==> src/rtl/rs_syndrome_calc_if.sv <==
// Symbol-stream input and parallel syndrome output bundle for the RS(255,247)
// syndrome stage.
interface rs_syndrome_calc_if;
    logic        din_val;
    logic        din_sop;
    logic        din_eop;
    logic [7:0]  din;
    logic        synd_val;
    logic [63:0] synd;
    logic        synd_nz;
    logic        len_err;
    logic        blk_abort;

    modport master (
        output din_val, din_sop, din_eop, din,
        input  synd_val, synd, synd_nz, len_err, blk_abort
    );

    modport slave (
        input  din_val, din_sop, din_eop, din,
        output synd_val, synd, synd_nz, len_err, blk_abort
    );
endinterface

==> src/rtl/rs_syndrome_calc.sv <==
// RS(255,247) syndrome calculator over GF(256)/0x11D: Horner evaluation of the
// received word at alpha^1..alpha^8, one lane per syndrome.
module rs_synd_lane #(
    parameter int J = 1
) (
    input  logic       clk,
    input  logic       rst_n,
    input  logic       en,
    input  logic       load,
    input  logic [7:0] din,
    output logic [7:0] acc_nxt
);
    logic [7:0] acc_q;
    logic [7:0] acc_mul;

    function automatic logic [7:0] xtime(input logic [7:0] a);
        return {a[6:0], 1'b0} ^ (a[7] ? 8'h1D : 8'h00);
    endfunction

    // Multiply by alpha^J as J chained constant xtime stages (pure xor network).
    always_comb begin
        acc_mul = acc_q;
        for (int k = 0; k < J; k++) acc_mul = xtime(acc_mul);
    end

    assign acc_nxt = load ? din : (acc_mul ^ din);

    always_ff @(posedge clk) begin
        if (!rst_n)  acc_q <= '0;
        else if (en) acc_q <= acc_nxt;
    end
endmodule

module rs_syndrome_calc #(
    parameter int N     = 255,
    parameter int NSYND = 8
) (
    input logic               clk,
    input logic               rst_n,
    rs_syndrome_calc_if.slave bus
);
    typedef enum logic {IDLE, ACCUM} state_t;

    localparam logic [8:0] N_CNT = 9'(N);

    state_t                  state_q, state_d;
    logic [8:0]              cnt_q, cnt_nxt;
    logic                    acc_en, acc_load, done, abort;
    logic [NSYND-1:0][7:0]   acc_nxt;

    for (genvar i = 0; i < NSYND; i++) begin : g_lane
        rs_synd_lane #(.J(i + 1)) u_lane (
            .clk     (clk),
            .rst_n   (rst_n),
            .en      (acc_en),
            .load    (acc_load),
            .din     (bus.din),
            .acc_nxt (acc_nxt[i])
        );
    end

    // A sop seen while a block is open restarts it; sop+eop is a complete 1-symbol block.
    always_comb begin
        state_d  = state_q;
        acc_en   = 1'b0;
        acc_load = 1'b0;
        done     = 1'b0;
        abort    = 1'b0;
        if (bus.din_val) begin
            case (state_q)
                IDLE: begin
                    if (bus.din_sop) begin
                        acc_en   = 1'b1;
                        acc_load = 1'b1;
                        if (bus.din_eop) done = 1'b1;
                        else             state_d = ACCUM;
                    end
                end
                ACCUM: begin
                    acc_en   = 1'b1;
                    acc_load = bus.din_sop;
                    abort    = bus.din_sop;
                    if (bus.din_eop) begin
                        done    = 1'b1;
                        state_d = IDLE;
                    end
                end
                default: state_d = IDLE;
            endcase
        end
    end

    assign cnt_nxt = acc_load ? 9'd1 : ((&cnt_q) ? cnt_q : cnt_q + 9'd1);

    always_ff @(posedge clk) begin
        if (!rst_n) begin
            state_q       <= IDLE;
            cnt_q         <= '0;
            bus.synd_val  <= 1'b0;
            bus.synd      <= '0;
            bus.synd_nz   <= 1'b0;
            bus.len_err   <= 1'b0;
            bus.blk_abort <= 1'b0;
        end else begin
            state_q       <= state_d;
            bus.synd_val  <= done;
            bus.blk_abort <= abort;
            if (acc_en) cnt_q <= cnt_nxt;
            if (done) begin
                bus.synd    <= acc_nxt;
                bus.synd_nz <= |acc_nxt;
                bus.len_err <= (cnt_nxt != N_CNT);
            end
        end
    end
endmodule
==> src/flat_wrapper.sv <==
// flat-port wrapper written by rule: the top's interface ports become plain ports
module rs_syndrome_calc_flat 
#(
    parameter int N     = 255,
    parameter int NSYND = 8
)
  (clk, rst_n, bus_din_val, bus_din_sop, bus_din_eop, bus_din, bus_synd_val, bus_synd, bus_synd_nz, bus_len_err, bus_blk_abort);
  rs_syndrome_calc_if bus_i ();
  input logic clk;
  input logic rst_n;
  input wire logic [$bits(bus_i.din_val)-1:0] bus_din_val;
  input wire logic [$bits(bus_i.din_sop)-1:0] bus_din_sop;
  input wire logic [$bits(bus_i.din_eop)-1:0] bus_din_eop;
  input wire logic [$bits(bus_i.din)-1:0] bus_din;
  output wire logic [$bits(bus_i.synd_val)-1:0] bus_synd_val;
  output wire logic [$bits(bus_i.synd)-1:0] bus_synd;
  output wire logic [$bits(bus_i.synd_nz)-1:0] bus_synd_nz;
  output wire logic [$bits(bus_i.len_err)-1:0] bus_len_err;
  output wire logic [$bits(bus_i.blk_abort)-1:0] bus_blk_abort;
  assign bus_i.din_val = bus_din_val;
  assign bus_i.din_sop = bus_din_sop;
  assign bus_i.din_eop = bus_din_eop;
  assign bus_i.din = bus_din;
  assign bus_synd_val = bus_i.synd_val;
  assign bus_synd = bus_i.synd;
  assign bus_synd_nz = bus_i.synd_nz;
  assign bus_len_err = bus_i.len_err;
  assign bus_blk_abort = bus_i.blk_abort;
  rs_syndrome_calc #(.N(N), .NSYND(NSYND)) u_core (.clk(clk), .rst_n(rst_n), .bus(bus_i));
endmodule
==> config.mk <==
export PLATFORM = ihp-sg13g2
export DESIGN_NAME = rs_syndrome_calc_flat
export DESIGN_NICKNAME = d
export VERILOG_FILES = /design/src/rtl/rs_syndrome_calc_if.sv /design/src/rtl/rs_syndrome_calc.sv /design/src/flat_wrapper.sv
export SDC_FILE = /design/constraint.sdc
export NUM_CORES = 1
export LEC_CHECK = 0
export BUFFER_PORTS_ARGS = -buffer_cell sg13g2_buf_2
export CAP_MARGIN = 5
export CORE_AREA = 18 18 159 301
export CTS_BUF_LIST = sg13g2_buf_8
export CTS_CLUSTER_SIZE = 5
export DETAILED_ROUTE_END_ITERATION = 10
export DIE_AREA = 0 0 177 319
export HOLD_SLACK_MARGIN = 0.06
export PLACE_DENSITY_LB_ADDON = 0.25
export SLEW_MARGIN = 20
export SYNTH_ARGS = -nofsm -noshare
export SYNTH_HDL_FRONTEND = slang
export SYNTH_HIERARCHICAL = 1
export SYNTH_SLANG_ARGS = --single-unit
==> constraint.sdc <==
create_clock -name clk -period 2.1 [get_ports clk]
set_input_delay 0.105 -clock clk [delete_from_list [all_inputs] [get_ports clk]]
set_output_delay 0.105 -clock clk [all_outputs]
set_load 0.02 [all_outputs]
### Word level (Yosys, flattened, before mapping)

Cells that the tools add are included.

* flip-flop bits (word level): 142
* bits of input ports: 13
* logic and storage cells: 123

* $add $sub $neg: 1
* eq/ne operators: 1
* muxes and demuxes: 58
* bitwise logic cells: 45
* reductions and logical operators: 3

Operator list (number)
* $xor A8 B5 Y8: 28
* $mux W5: 36
* $xor A8 B8 Y8: 16
* $mux W8: 8
* $reduce_or A64 Y1: 1
* $mux W9: 2
* $add A9 B1 Y9 const B: 1
* $ne A9 B8 Y1 const B: 1
* $reduce_and A9 Y1: 1
* $mux W1: 8
* $pmux W1 S2: 4
* $reduce_and A3 Y1: 1
* $not A1 Y1: 1

### Longest topological paths before layout

Gate-level depths: netlist of the first run.

* depth after elaboration: 19
* depth in mapped cells: 10
* mapped depth without buffers: 9

### Hierarchy

The synthesis of the first run kept the hierarchy.

Modules (own cells, without submodules)
* rs_syndrome_calc: times used 1, cells each 399, area an instance 6624.4 µm², seq. area each 3821.1 µm²
* rs_synd_lane (u_core.g_lane[6].u_lane): times used 1, cells each 93, area an instance 1344.5 µm², seq. area each 391.9 µm²
* rs_synd_lane (u_core.g_lane[5].u_lane): times used 1, cells each 91, area an instance 1286.4 µm², seq. area each 391.9 µm²
* rs_synd_lane (u_core.g_lane[4].u_lane): times used 1, cells each 85, area an instance 1213.8 µm², seq. area each 391.9 µm²
* rs_synd_lane (u_core.g_lane[3].u_lane): times used 1, cells each 73, area an instance 1077.8 µm², seq. area each 391.9 µm²
* rs_synd_lane (u_core.g_lane[7].u_lane): times used 1, cells each 69, area an instance 1045.1 µm², seq. area each 391.9 µm²
* rs_synd_lane (u_core.g_lane[0].u_lane): times used 1, cells each 67, area an instance 1037.8 µm², seq. area each 391.9 µm²
* rs_synd_lane (u_core.g_lane[2].u_lane): times used 1, cells each 66, area an instance 983.4 µm², seq. area each 391.9 µm²
* rs_synd_lane (u_core.g_lane[1].u_lane): times used 1, cells each 59, area an instance 903.6 µm², seq. area each 391.9 µm²

### Worst setup path before layout of the first run

Ideal clock, no wire load.

* kind: input to register
* from: input bus_din_sop
* to: register u_core/bus.synd_nz (netlist name)
* library setup time: 125 ps
* arrival time: 1587 ps
* required time: 1975 ps
* path slack: 387 ps
* cell stages on the path: 9
* path through: and2_1 buf_1 buf_1 nor2_1 xor2_1 nor4_1 nand4_1 nor4_1 a21oi_1

RTL lines
* from (decl): line flat_wrapper.sv:12 `input wire logic [$bits(bus_i.din_sop)-1:0] bus_din_sop;`

==> results of run 1 <==
[worst max-delay path, cell delays in order (launching register included)]
cell and delay (ns):
dfrbpq_1 0.22, xnor2_1 0.25, mux2_2 0.24, xnor2_1 0.12, inv_1 0.10, nor4_1 0.34
nand4_1 0.25, nor4_1 0.15, a21oi_1 0.09
[flip-flops by register name (all words and copies together), names as in the netlist]
register and flops:
u_core/bus.blk_abort 1, u_core/bus.len_err 1, u_core/bus.synd 64, u_core/g_lane.u_lane/acc_q 64, u_core/state_q 1, u_core/bus.synd_nz 1
u_core/bus.synd_val 1, u_core/cnt_q 9
[cells by family (layout without fill, tap and decap cells)]
logic type                count (synthesis)  in the layout
and+or+nand+nor                         352            352
buffers and inverters                   102            310
muxes                                    15             15
other                                     9            142
xor gates and xnor gates                141            141
AOI/OAI and AO/OA                       241            241
DFF                                     142            142
[cell type report]
type | count | area share, %
clock inverter | 14 | 0.405
clock buffer | 49 | 6.14
inverter | 46 | 1.33
sequential | 142 | 37.0
multi-input combinational | 749 | 41.1
tie | 142 | 5.48
timing repair buffer | 201 | 8.60
[Yosys cell counts, types with 3 or more instances]
cell type  count  area share [%]
dfrbpq_1     142              45
a21oi_1      120             7.0
o21ai_1      117             6.8
xnor2_1       97             9.1
nand2_1       75             3.5
nor2_1        67             3.1
inv_1         46             1.6
xor2_1        44             4.1
nand4_1       36             2.5
nor2b_1       32             1.9
buf_1         30             1.4
nand3_1       25             1.5
nand3b_1      24             2.0
nand2b_1      23             1.3
buf_2         19             1.1
nor4_1        18             1.3
mux2_1        12             1.4
or2_1         11            0.64
nor3_1        10            0.58
tiehi          9            0.42
and2_1         8            0.47
and4_1         6            0.56
and3_1         5            0.41
buf_4          5            0.47
or3_1          5            0.41
mux2_2         3            0.39
nor2_2         3            0.21
[path summary, 6_finish.rpt]
kind | endpoint | slack, ns | startpoint | depth (start not counted)
worst min register to register | u_core/bus.synd[14] | 0.30 | u_core/bus.synd[14] | 2
worst min-delay path | u_core/g_lane[7].u_lane/acc_q[3] | 0.1 | bus_din[3] | 3
worst max register to register | u_core/bus.synd_nz | 0.21 | u_core/g_lane[5].u_lane/acc_q[7] | 8
worst max-delay path | u_core/bus.synd_nz | 0.21 | u_core/g_lane[5].u_lane/acc_q[7] | 8
[routing by layer]
| metal | wire length (um) | vias to the layer above | global-route usage (%) |
|---|---|---|---|
| Metal1 | - | 4059 | - |
| Metal2 | 19700 | 3650 | 23.4 |
| Metal3 | 14000 | 260 | 11.9 |
| Metal4 | 1890 | 2 | 0.352 |
| Metal5 | 2 | - | 0 |
[power groups by stage]
stage               registers, mW  logic, mW  clock network [mW]
global placement             4.06       1.28                   0
detailed placement           4.06       1.29                   0
floorplan                    4.07      0.869                   0
global route                 4.05       1.44                2.82
CTS                          4.03       1.29                2.68
finish                       4.03       1.30                2.64
==> summary.txt, run 1 <==
Outcome
  • Outcome: finished, violations left
  • Failing checks: max-fanout violations

Route
  • Initial DRT Pass Iterations: 5
  • Post-route ant nets: 0
  • DR vias: 7,971
  • # DRC: 0
  • Drt first-iter violations: 503
  • Vias per cell: 5.94
  • Avg WL per Cell: 26.5 um
  • Overall routed net length: 35,600 um

Floorplan
  • Ports: 81
  • Core Region: 39,300 um2
  • Num rows: 74
  • Die width: 177 um
  • TAP cells: 0
  • Initial core utilization: 39.4%
  • Die Y-Extent: 319 um
  • Die area: 56,500 um2

Layout
  • NumNets Final: 1,344
  • Final design utilization: 47.8%
  • Most frequent cells in the layout: 142 x dfrbpq_1, 142 x tiehi, 120 x a21oi_1, 117 x o21ai_1, 113 x buf_1
  • Layout cell share with drive strength beyond 1: 10.9%
  • Fillcell total: 2,416
  • Area growth, synth to finish: 21.3%
  • Reg area: 6960 um2
  • Final instance area: 18,800 um2
  • Layout Cells excl Fill: 1,343
  • Area of the multi-input gates: 7730 um2
  • N_diodes: 0

Clock tree
  • Later-pin clock latency in the skew report: 0.31 ns
  • Root buffer cell: buf_8
  • Hold-fix buffers at CTS: 0
  • TritonCTS Buffers: 49
  • Clock Path Buffers: 3
  • Clock Pin Slew Worst Setup and Hold Paths: 0.03 ns
  • Count of cells resized by post-cts repair: 0
  • Clock H-tree levels: 5
  • CTS sink count: 142
  • Post-CTS Repair Setup Buffers: 0
  • CTS tree: built

STA
  • Final period util: 90.0%
  • Min cycle time layout: 1.89 ns
  • RSZ-0062 raised after global routing: no
  • Final worst setup slack: 0.210 ns
  • Clk_skew: 0.00883 ns
  • Slew headroom: 85.2%
  • Worst slew pin tran: 0.371 ns
  • Fin. Hold Viols: 0
  • Setup TNS: 0 ns
  • Final hold slack: 0.0983 ns
  • Fmax: 529 MHz
  • Pins Over Slew Limit: 0
  • Max-fanout violation count: 1
  • Final setup viols: 0

Yosys
  • Largest family of logic cells by synthesized area: simple AND/OR/NAND/NOR gates
  • Top_reg_cell synth: dfrbpq_1
  • Seq/Total Area, Yosys: 44.8%
  • Synthesis-stage register bit count: 142
  • Post-Synthesis Cells: 1,002
  • Synth warn: 12
  • Mapped cell area: 15,500 um2
  • Multiplexer share of the synthesized area: 1.79%
  • Xor-xnor portion of the synthesized cell area: 13.2%
  • Syn_area_per_cell: 15.5 um2
  • Library cells used by synthesis: 35
  • Compound-gate portion of the synthesized area: 14.2%
  • Simple-Gate Fraction of Synth Area: 20.7%

GRT
  • Antenna violations before repair: 0
  • Global route overflow: 0
  • Vias in the first global route: 7,881
  • GRT Total Usage: 8.61%
  • First-pass GRT wire length: 54,500 um
  • Largest net degree at the start of global routing: 17

Power and ir drop
  • Power Total: 7.97 mW
  • VDD IR-drop max: 0.0106 V
  • Clock network fraction of total power: 33.1%
  • Logic pwr share: 16.3%
  • P_int: 6.15 mW
  • Power per cell area: 423 nW/um2
  • Net Sw Power: 1.82 mW
  • Reg power frac: 50.6%
  • Net Sw Frac: 22.8%
  • Static leakage: 1360 nW

Worst setup path
  • Startpoint Class: register
  • Worst EP required: 2.28 ns
  • Worst setup EP type: register
  • CP Class: reg -> reg
  • Critical-path maximum fanout: 3
  • Worst EP arrival: 2.07 ns

Placed design
  • PortBufs: 80
  • Placed cells: 1,280
  • Placed wire-length estimate: 28,400 um
  • GP Congestion: 0.486
  • Dpl ws: -0.0252 ns
  • Placed cell area: 17,600 um2

Worst hold path
  • Worst Hold Class: in -> reg

Run
  • Max-cap viol count: 0
Note: power is estimated with default switching activity, not from simulation.
==> run 2: changes to the inputs <==
--- a/config.mk
+++ b/config.mk
@@ -5,15 +5,16 @@
 export SDC_FILE = /design/constraint.sdc
 export NUM_CORES = 1
 export LEC_CHECK = 0
-export BUFFER_PORTS_ARGS = -buffer_cell sg13g2_buf_2
 export CAP_MARGIN = 5
 export CORE_AREA = 18 18 159 301
 export CTS_BUF_LIST = sg13g2_buf_8
 export CTS_CLUSTER_SIZE = 5
 export DETAILED_ROUTE_END_ITERATION = 10
 export DIE_AREA = 0 0 177 319
+export DONT_BUFFER_PORTS = 1
 export HOLD_SLACK_MARGIN = 0.06
 export PLACE_DENSITY_LB_ADDON = 0.25
+export SKIP_CTS_REPAIR_TIMING = 1
 export SLEW_MARGIN = 20
 export SYNTH_ARGS = -nofsm -noshare
 export SYNTH_HDL_FRONTEND = slang
==> constraint.sdc (replaced) <==
create_clock -name clk -period 2.1 [get_ports clk]
set_input_delay 0.42 -clock clk [delete_from_list [all_inputs] [get_ports clk]]
set_output_delay 0.42 -clock clk [all_outputs]
set_load 0.02 [all_outputs]
==> summary.txt, run 2 (synthesis gave the netlist of run 1 again) <==
Outcome
  • Outcome: finished, violations left (unchanged)
  • Failing checks: max-fanout violations (unchanged)

Worst hold path
  • Worst Hold Class: in -> reg (unchanged)
  • Hold Path Stages: 2 (was 3)
  • Worst Hold Path EP: u_core/g_lane[5].u_lane/acc_q[5] (was u_core/g_lane[7].u_lane/acc_q[3])
  • Hold Path Origin: rst_n (was bus_din[3])

Worst setup path
  • Worst setup EP type: register (unchanged)
  • Slowest CP cell: xnor2_1 (was nor4_1)
  • Reg2Reg Depth: 8 (unchanged)
  • Worst-path cell chain: xor2_1 > xnor2_1 > nor2_1 > xor2_1 > nor4_1 > nand4_1 > nor4_1 > a21oi_1 (was xnor2_1 > mux2_2 > xnor2_1 > inv_1 > nor4_1 > nand4_1 > nor4_1 > a21oi_1)
  • Critical-path maximum fanout: 3 (unchanged)
  • CP Class: reg -> reg (unchanged)
  • Worst EP required: 2.28 ns (about the same)
  • Worst EP arrival: 2.03 ns (was 2.07 ns)
  • RR Startpoint: u_core/g_lane[6].u_lane/acc_q[5] (was u_core/g_lane[5].u_lane/acc_q[7])
  • Startpoint Class: register (unchanged)
  • FF-to-FF End: u_core/bus.synd_nz (unchanged)
  • R2R setup slack: 0.25 ns (was 0.21 ns)
  • Slowest cell delay on critical path: 0.29 ns (was 0.34 ns)

STA
  • Slew headroom: 85.1% (was 85.2%)
  • Final period util: 88.0% (was 90.0%)
  • RSZ-0062 raised after global routing: no (unchanged)
  • Clk_skew: 0.0110 ns (was 0.00883 ns)
  • Worst slew pin tran: 0.373 ns (was 0.371 ns)
  • Fin. Hold Viols: 0 (unchanged)
  • Pins Over Slew Limit: 0 (unchanged)
  • Min cycle time layout: 1.85 ns (was 1.89 ns)
  • Final setup viols: 0 (unchanged)
  • Setup TNS: 0 ns (unchanged)
  • Fmax: 541 MHz (was 529 MHz)
  • Max-fanout violation count: 1 (unchanged)

GRT
  • GR Util Metal2: 22.4% (was 23.4%)
  • GRT Total Usage: 8.32% (was 8.61%)
  • Metal4 Track Usage GR: 0.375% (was 0.352%)
  • First-pass GRT wire length: 52,300 um (was 54,500 um)
  • Global route overflow: 0 (unchanged)
  • Metal3 usage: 11.6% (was 11.9%)
  • Largest net degree at the start of global routing: 108 (was 17)
  • Vias in the first global route: 7,362 (was 7,881)
  • Antenna violations before repair: 0 (unchanged)
  • GR peak layer: Metal2 (unchanged)

Power and ir drop
  • Logic pwr share: 14.7% (was 16.3%)
  • Clock network fraction of total power: 33.3% (was 33.1%)
  • P_int: 6.13 mW (was 6.15 mW)
  • Static leakage: 1400 nW (was 1360 nW)
  • Net Sw Frac: 22.0% (was 22.8%)
  • Net Sw Power: 1.73 mW (was 1.82 mW)
  • VDD IR-drop max: 0.00524 V (was 0.0106 V)
  • Power per cell area: 433 nW/um2 (was 423 nW/um2)
  • Reg power frac: 52.0% (was 50.6%)

Clock tree
  • CTS tree: built (unchanged)
  • Clock Pin Slew Worst Setup and Hold Paths: 0.03 ns (about the same)
  • Later-pin clock latency in the skew report: 0.31 ns (about the same)
  • CTS sink count: 142 (unchanged)
  • Clock Path Buffers: 3 (unchanged)
  • Root buffer cell: buf_8 (unchanged)
  • TritonCTS Buffers: 49 (unchanged)
  • Clock H-tree levels: 5 (unchanged)

Route
  • Overall routed net length: 34,400 um (was 35,600 um)
  • Post-route ant nets: 0 (unchanged)
  • Drt first-iter violations: 629 (was 503)
  • Vias per cell: 6.06 (was 5.94)
  • Initial DRT Pass Iterations: 5 (unchanged)
  • DR vias: 7,625 (was 7,971)
  • Avg WL per Cell: 27.3 um (was 26.5 um)
  • # DRC: 0 (unchanged)

Layout
  • Area growth, synth to finish: 17.1% (was 21.3%)
  • Layout cell share with drive strength beyond 1: 6.27% (was 10.9%)
  • Largest registers: u_core/bus.synd (64), u_core/g_lane.u_lane/acc_q (64), u_core/cnt_q (9) (unchanged)
  • Layout Cells excl Fill: 1,259 (was 1,343)
  • Most frequent cells in the layout: 142 x dfrbpq_1, 142 x tiehi, 120 x a21oi_1, 117 x o21ai_1 (was 142 x dfrbpq_1, 142 x tiehi, 120 x a21oi_1, 117 x o21ai_1, 113 x buf_1)
  • Final design utilization: 46.2% (was 47.8%)
  • Fillcell total: 2,411 (was 2,416)
  • NumNets Final: 1,260 (was 1,344)
  • Final instance area: 18,200 um2 (was 18,800 um2)
  • Area of the multi-input gates: 7730 um2 (unchanged)
  • Reg area: 6960 um2 (unchanged)
  • N_diodes: 0 (unchanged)

Floorplan
  • Die width: 177 um (unchanged)
  • TAP cells: 0 (unchanged)
  • Die Y-Extent: 319 um (unchanged)
  • Ports: 81 (unchanged)
  • Die area: 56,500 um2 (unchanged)
  • Num rows: 74 (unchanged)
  • Initial core utilization: 39.4% (unchanged)
  • Core Region: 39,300 um2 (unchanged)

Placed design
  • PortBufs: 0 (was 80)
  • Placed cells: 1,196 (was 1,280)
  • GP Congestion: 0.490 (was 0.486)
  • Placed cell area: 16,900 um2 (was 17,600 um2)
  • Placed wire-length estimate: 26,400 um (was 28,400 um)

Run
  • Max-cap viol count: 0 (unchanged)
## run 2: metrics by stage
stage	hold slack [ns]	power, mW	setup slack [ns]
final	0.209	7.86	0.252
after detailed placement	0.308	5.26	0.0306
after CTS	0.258	7.91	0.270
after floorplan	0.284	4.93	0.0724
after global placement	0.306	5.26	0.0301
after global routing	0.234	8.20	0.0740
## run 2: how the worst max path moves through the flow
stage,start,endpoint,depth (start not counted)
5_1_grt,u_core/g_lane[6].u_lane/acc_q[5],u_core/bus.synd_nz,8
6_report,u_core/g_lane[6].u_lane/acc_q[5],u_core/bus.synd_nz,8
2_1_floorplan,bus_din_sop,u_core/bus.synd_nz,9
4_1_cts,u_core/g_lane[5].u_lane/acc_q[6],u_core/bus.synd_nz,9
3_5_place_dp,bus_din_sop,u_core/bus.synd_nz,12
3_3_place_gp,bus_din_sop,u_core/bus.synd_nz,12
## run 2: power groups by stage
| stage | registers (mW) | logic (mW) | clock network [mW] |
|---|---|---|---|
| global route | 4.10 | 1.28 | 2.81 |
| floorplan | 4.07 | 0.869 | 0 |
| detailed placement | 4.12 | 1.14 | 0 |
| CTS | 4.09 | 1.15 | 2.67 |
| finish | 4.09 | 1.16 | 2.62 |
| global placement | 4.12 | 1.14 | 0 |
## run 2: cell type report
cell class | count | share of cell area [%]
tie | 142 | 5.67
sequential | 142 | 38.3
inverter | 46 | 1.38
clock buffer | 49 | 6.36
timing repair buffer | 117 | 5.29
multi-input combinational | 749 | 42.6
clock inverter | 14 | 0.419
## run 2: worst max-delay path, delay by kind of cell, from the launching register on
family / cells / cell delay, ns
AOI/OAI and AO/OA: 1 / 0.09
DFF: 1 / 0.21
and+or+nand+nor: 4 / 0.74
xor gates and xnor gates: 3 / 0.67
## run 2: per-layer routing
metal,routed length [um],up-vias,part of all wire (%)
Metal1,-,3893,-
Metal2,18900,3504,55
Metal3,13600,228,40
Metal4,1890,0,5.5
Metal5,0,-,0
==> run 3: changes to the inputs <==
--- a/config.mk
+++ b/config.mk
@@ -14,6 +14,7 @@
 export DONT_BUFFER_PORTS = 1
 export HOLD_SLACK_MARGIN = 0.06
 export PLACE_DENSITY_LB_ADDON = 0.25
+export RECOVER_POWER = 50
 export SKIP_CTS_REPAIR_TIMING = 1
 export SLEW_MARGIN = 20
 export SYNTH_ARGS = -nofsm -noshare
==> summary.txt, run 3 (synthesis gave the netlist of run 1 again) <==
GRT
  • GR peak layer: Metal2 (unchanged)
  • Metal3 usage: 11.6% (unchanged)
  • Metal4 Track Usage GR: 0.375% (unchanged)
  • Largest net degree at the start of global routing: 108 (unchanged)
  • Vias in the first global route: 7,362 (unchanged)
  • First-pass GRT wire length: 52,300 um (unchanged)
  • GR Util Metal2: 22.4% (unchanged)
  • Antenna violations before repair: 0 (unchanged)
  • GRT Total Usage: 8.32% (unchanged)
  • Global route overflow: 0 (unchanged)

Floorplan
  • Ports: 81 (unchanged)
  • Die width: 177 um (unchanged)
  • TAP cells: 0 (unchanged)
  • Die area: 56,500 um2 (unchanged)
  • Num rows: 74 (unchanged)
  • Core Region: 39,300 um2 (unchanged)
  • Initial core utilization: 39.4% (unchanged)
  • Die Y-Extent: 319 um (unchanged)

STA
  • Worst slew pin tran: 0.418 ns (was 0.373 ns)
  • Setup TNS: 0 ns (unchanged)
  • Final setup viols: 0 (unchanged)
  • Min cycle time layout: 1.85 ns (about the same)
  • Final period util: 88.0% (about the same)
  • RSZ-0062 raised after global routing: no (unchanged)
  • Clk_skew: 0.0120 ns (was 0.0110 ns)
  • Fin. Hold Viols: 0 (unchanged)
  • Pins Over Slew Limit: 0 (unchanged)
  • Max-fanout violation count: 1 (unchanged)
  • Fmax: 541 MHz (about the same)
  • Slew headroom: 83.3% (was 85.1%)

Clock tree
  • Later-pin clock latency in the skew report: 0.32 ns (was 0.31 ns)
  • CTS tree: built (unchanged)
  • Clock H-tree levels: 5 (unchanged)
  • Clock Path Buffers: 3 (unchanged)
  • CTS sink count: 142 (unchanged)
  • Clock Pin Slew Worst Setup and Hold Paths: 0.03 ns (about the same)
  • TritonCTS Buffers: 49 (unchanged)
  • Root buffer cell: buf_8 (unchanged)

Power and ir drop
  • P_int: 6.13 mW (about the same)
  • Reg power frac: 52.0% (about the same)
  • VDD IR-drop max: 0.00524 V (about the same)
  • Static leakage: 1400 nW (about the same)
  • Net Sw Power: 1.73 mW (about the same)
  • Net Sw Frac: 22.1% (was 22.0%)
  • Clock network fraction of total power: 33.4% (was 33.3%)
  • Power per cell area: 435 nW/um2 (was 433 nW/um2)
  • Logic pwr share: 14.6% (was 14.7%)

Placed design
  • GP Congestion: 0.490 (unchanged)
  • Placed wire-length estimate: 26,400 um (unchanged)
  • PortBufs: 0 (unchanged)

Route
  • Post-route ant nets: 0 (unchanged)
  • Vias per cell: 6.05 (was 6.06)
  • Avg WL per Cell: 27.3 um (about the same)
  • Overall routed net length: 34,300 um (was 34,400 um)
  • DR vias: 7,612 (was 7,625)
  • Initial DRT Pass Iterations: 5 (unchanged)
  • # DRC: 0 (unchanged)
  • Drt first-iter violations: 589 (was 629)

Worst setup path
  • Worst EP arrival: 2.03 ns (about the same)
  • R2R setup slack: 0.25 ns (about the same)
  • Worst setup EP type: register (unchanged)
  • CP Class: reg -> reg (unchanged)
  • Startpoint Class: register (unchanged)
  • Worst EP required: 2.29 ns (was 2.28 ns)
  • Critical-path maximum fanout: 3 (unchanged)

Layout
  • N_diodes: 0 (unchanged)
  • Layout cell share with drive strength beyond 1: 5.16% (was 6.27%)
  • NumNets Final: 1,260 (unchanged)
  • Fillcell total: 2,414 (was 2,411)
  • Area of the multi-input gates: 7710 um2 (was 7730 um2)
  • Most frequent cells in the layout: 142 x dfrbpq_1, 142 x tiehi, 120 x a21oi_1, 117 x o21ai_1, 106 x buf_1 (was 142 x dfrbpq_1, 142 x tiehi, 120 x a21oi_1, 117 x o21ai_1)
  • Final design utilization: 46.0% (was 46.2%)
  • Largest registers: u_core/bus.synd (64), u_core/g_lane.u_lane/acc_q (64), u_core/cnt_q (9) (unchanged)
  • Area growth, synth to finish: 16.6% (was 17.1%)
  • Reg area: 6960 um2 (unchanged)

Run
  • Max-cap viol count: 0 (unchanged)

Worst hold path
  • Worst Hold Class: in -> reg (unchanged)

Outcome
  • Failing checks: max-fanout violations (unchanged)
  • Outcome: finished, violations left (unchanged)
==> run 3: cell count changes in the layout (fill, tap and decap cells not counted) <==
cell	before	now
nor3_2	1	0
nand2_2	1	0
nor2_2	3	0
buf_4	6	1
buf_1	97	106
nor2_1	67	70
buf_2	11	8
nand2_1	75	76
buf_8	52	51
nor3_1	10	11
==> run 3: per-layer routing <==
metal	vias up	wire, um
Metal1	3893	-
Metal2	3493	18900
Metal3	226	13600
Metal4	0	1820
Metal5	-	0
==> run 3: worst max-delay path, stage by stage (launching register included) <==
cell	delay (ns)
dfrbpq_1	0.21
xor2_1	0.26
xnor2_1	0.29
nor2_1	0.09
xor2_1	0.13
nor4_1	0.22
nand4_1	0.22
nor4_1	0.21
a21oi_1	0.09
==> run 3: worst paths after layout <==
path	startpoint	endpoint	depth (start not counted)
setup / recovery	u_core/g_lane[6].u_lane/acc_q[5]	u_core/bus.synd_nz	8
hold reg to reg	u_core/cnt_q[7]	u_core/cnt_q[7]	2
setup reg to reg	u_core/g_lane[6].u_lane/acc_q[5]	u_core/bus.synd_nz	8
hold / removal	rst_n	u_core/g_lane[5].u_lane/acc_q[5]	2
==> run 3: area by class of cell <==
type,instances,area share [%]
multi-input combinational,749,42.6
sequential,142,38.5
clock buffer,49,6.39
tie,142,5.70
timing repair buffer,117,5.00
inverter,46,1.38
clock inverter,14,0.421
==> run 3: per-stage QoR <==
step,worst slack (ns),instance area [um2],total power [mW],cells,hold slack (ns)
floorplan,0.0724,16500,4.93,1135,0.284
global placement,0.0301,16900,5.26,1196,0.306
detailed placement,0.0306,16900,5.26,1196,0.308
CTS,0.270,18200,7.91,1259,0.258
global route,0.0740,18100,8.19,1259,0.234
finish,0.253,18100,7.86,1259,0.204
==> run 3: power groups by stage <==
stage	logic [mW]	registers, mW	clock network [mW]
after global placement	1.14	4.12	0
after global routing	1.28	4.10	2.81
final	1.15	4.09	2.63
after detailed placement	1.14	4.12	0
after CTS	1.15	4.09	2.67
after floorplan	0.869	4.07	0
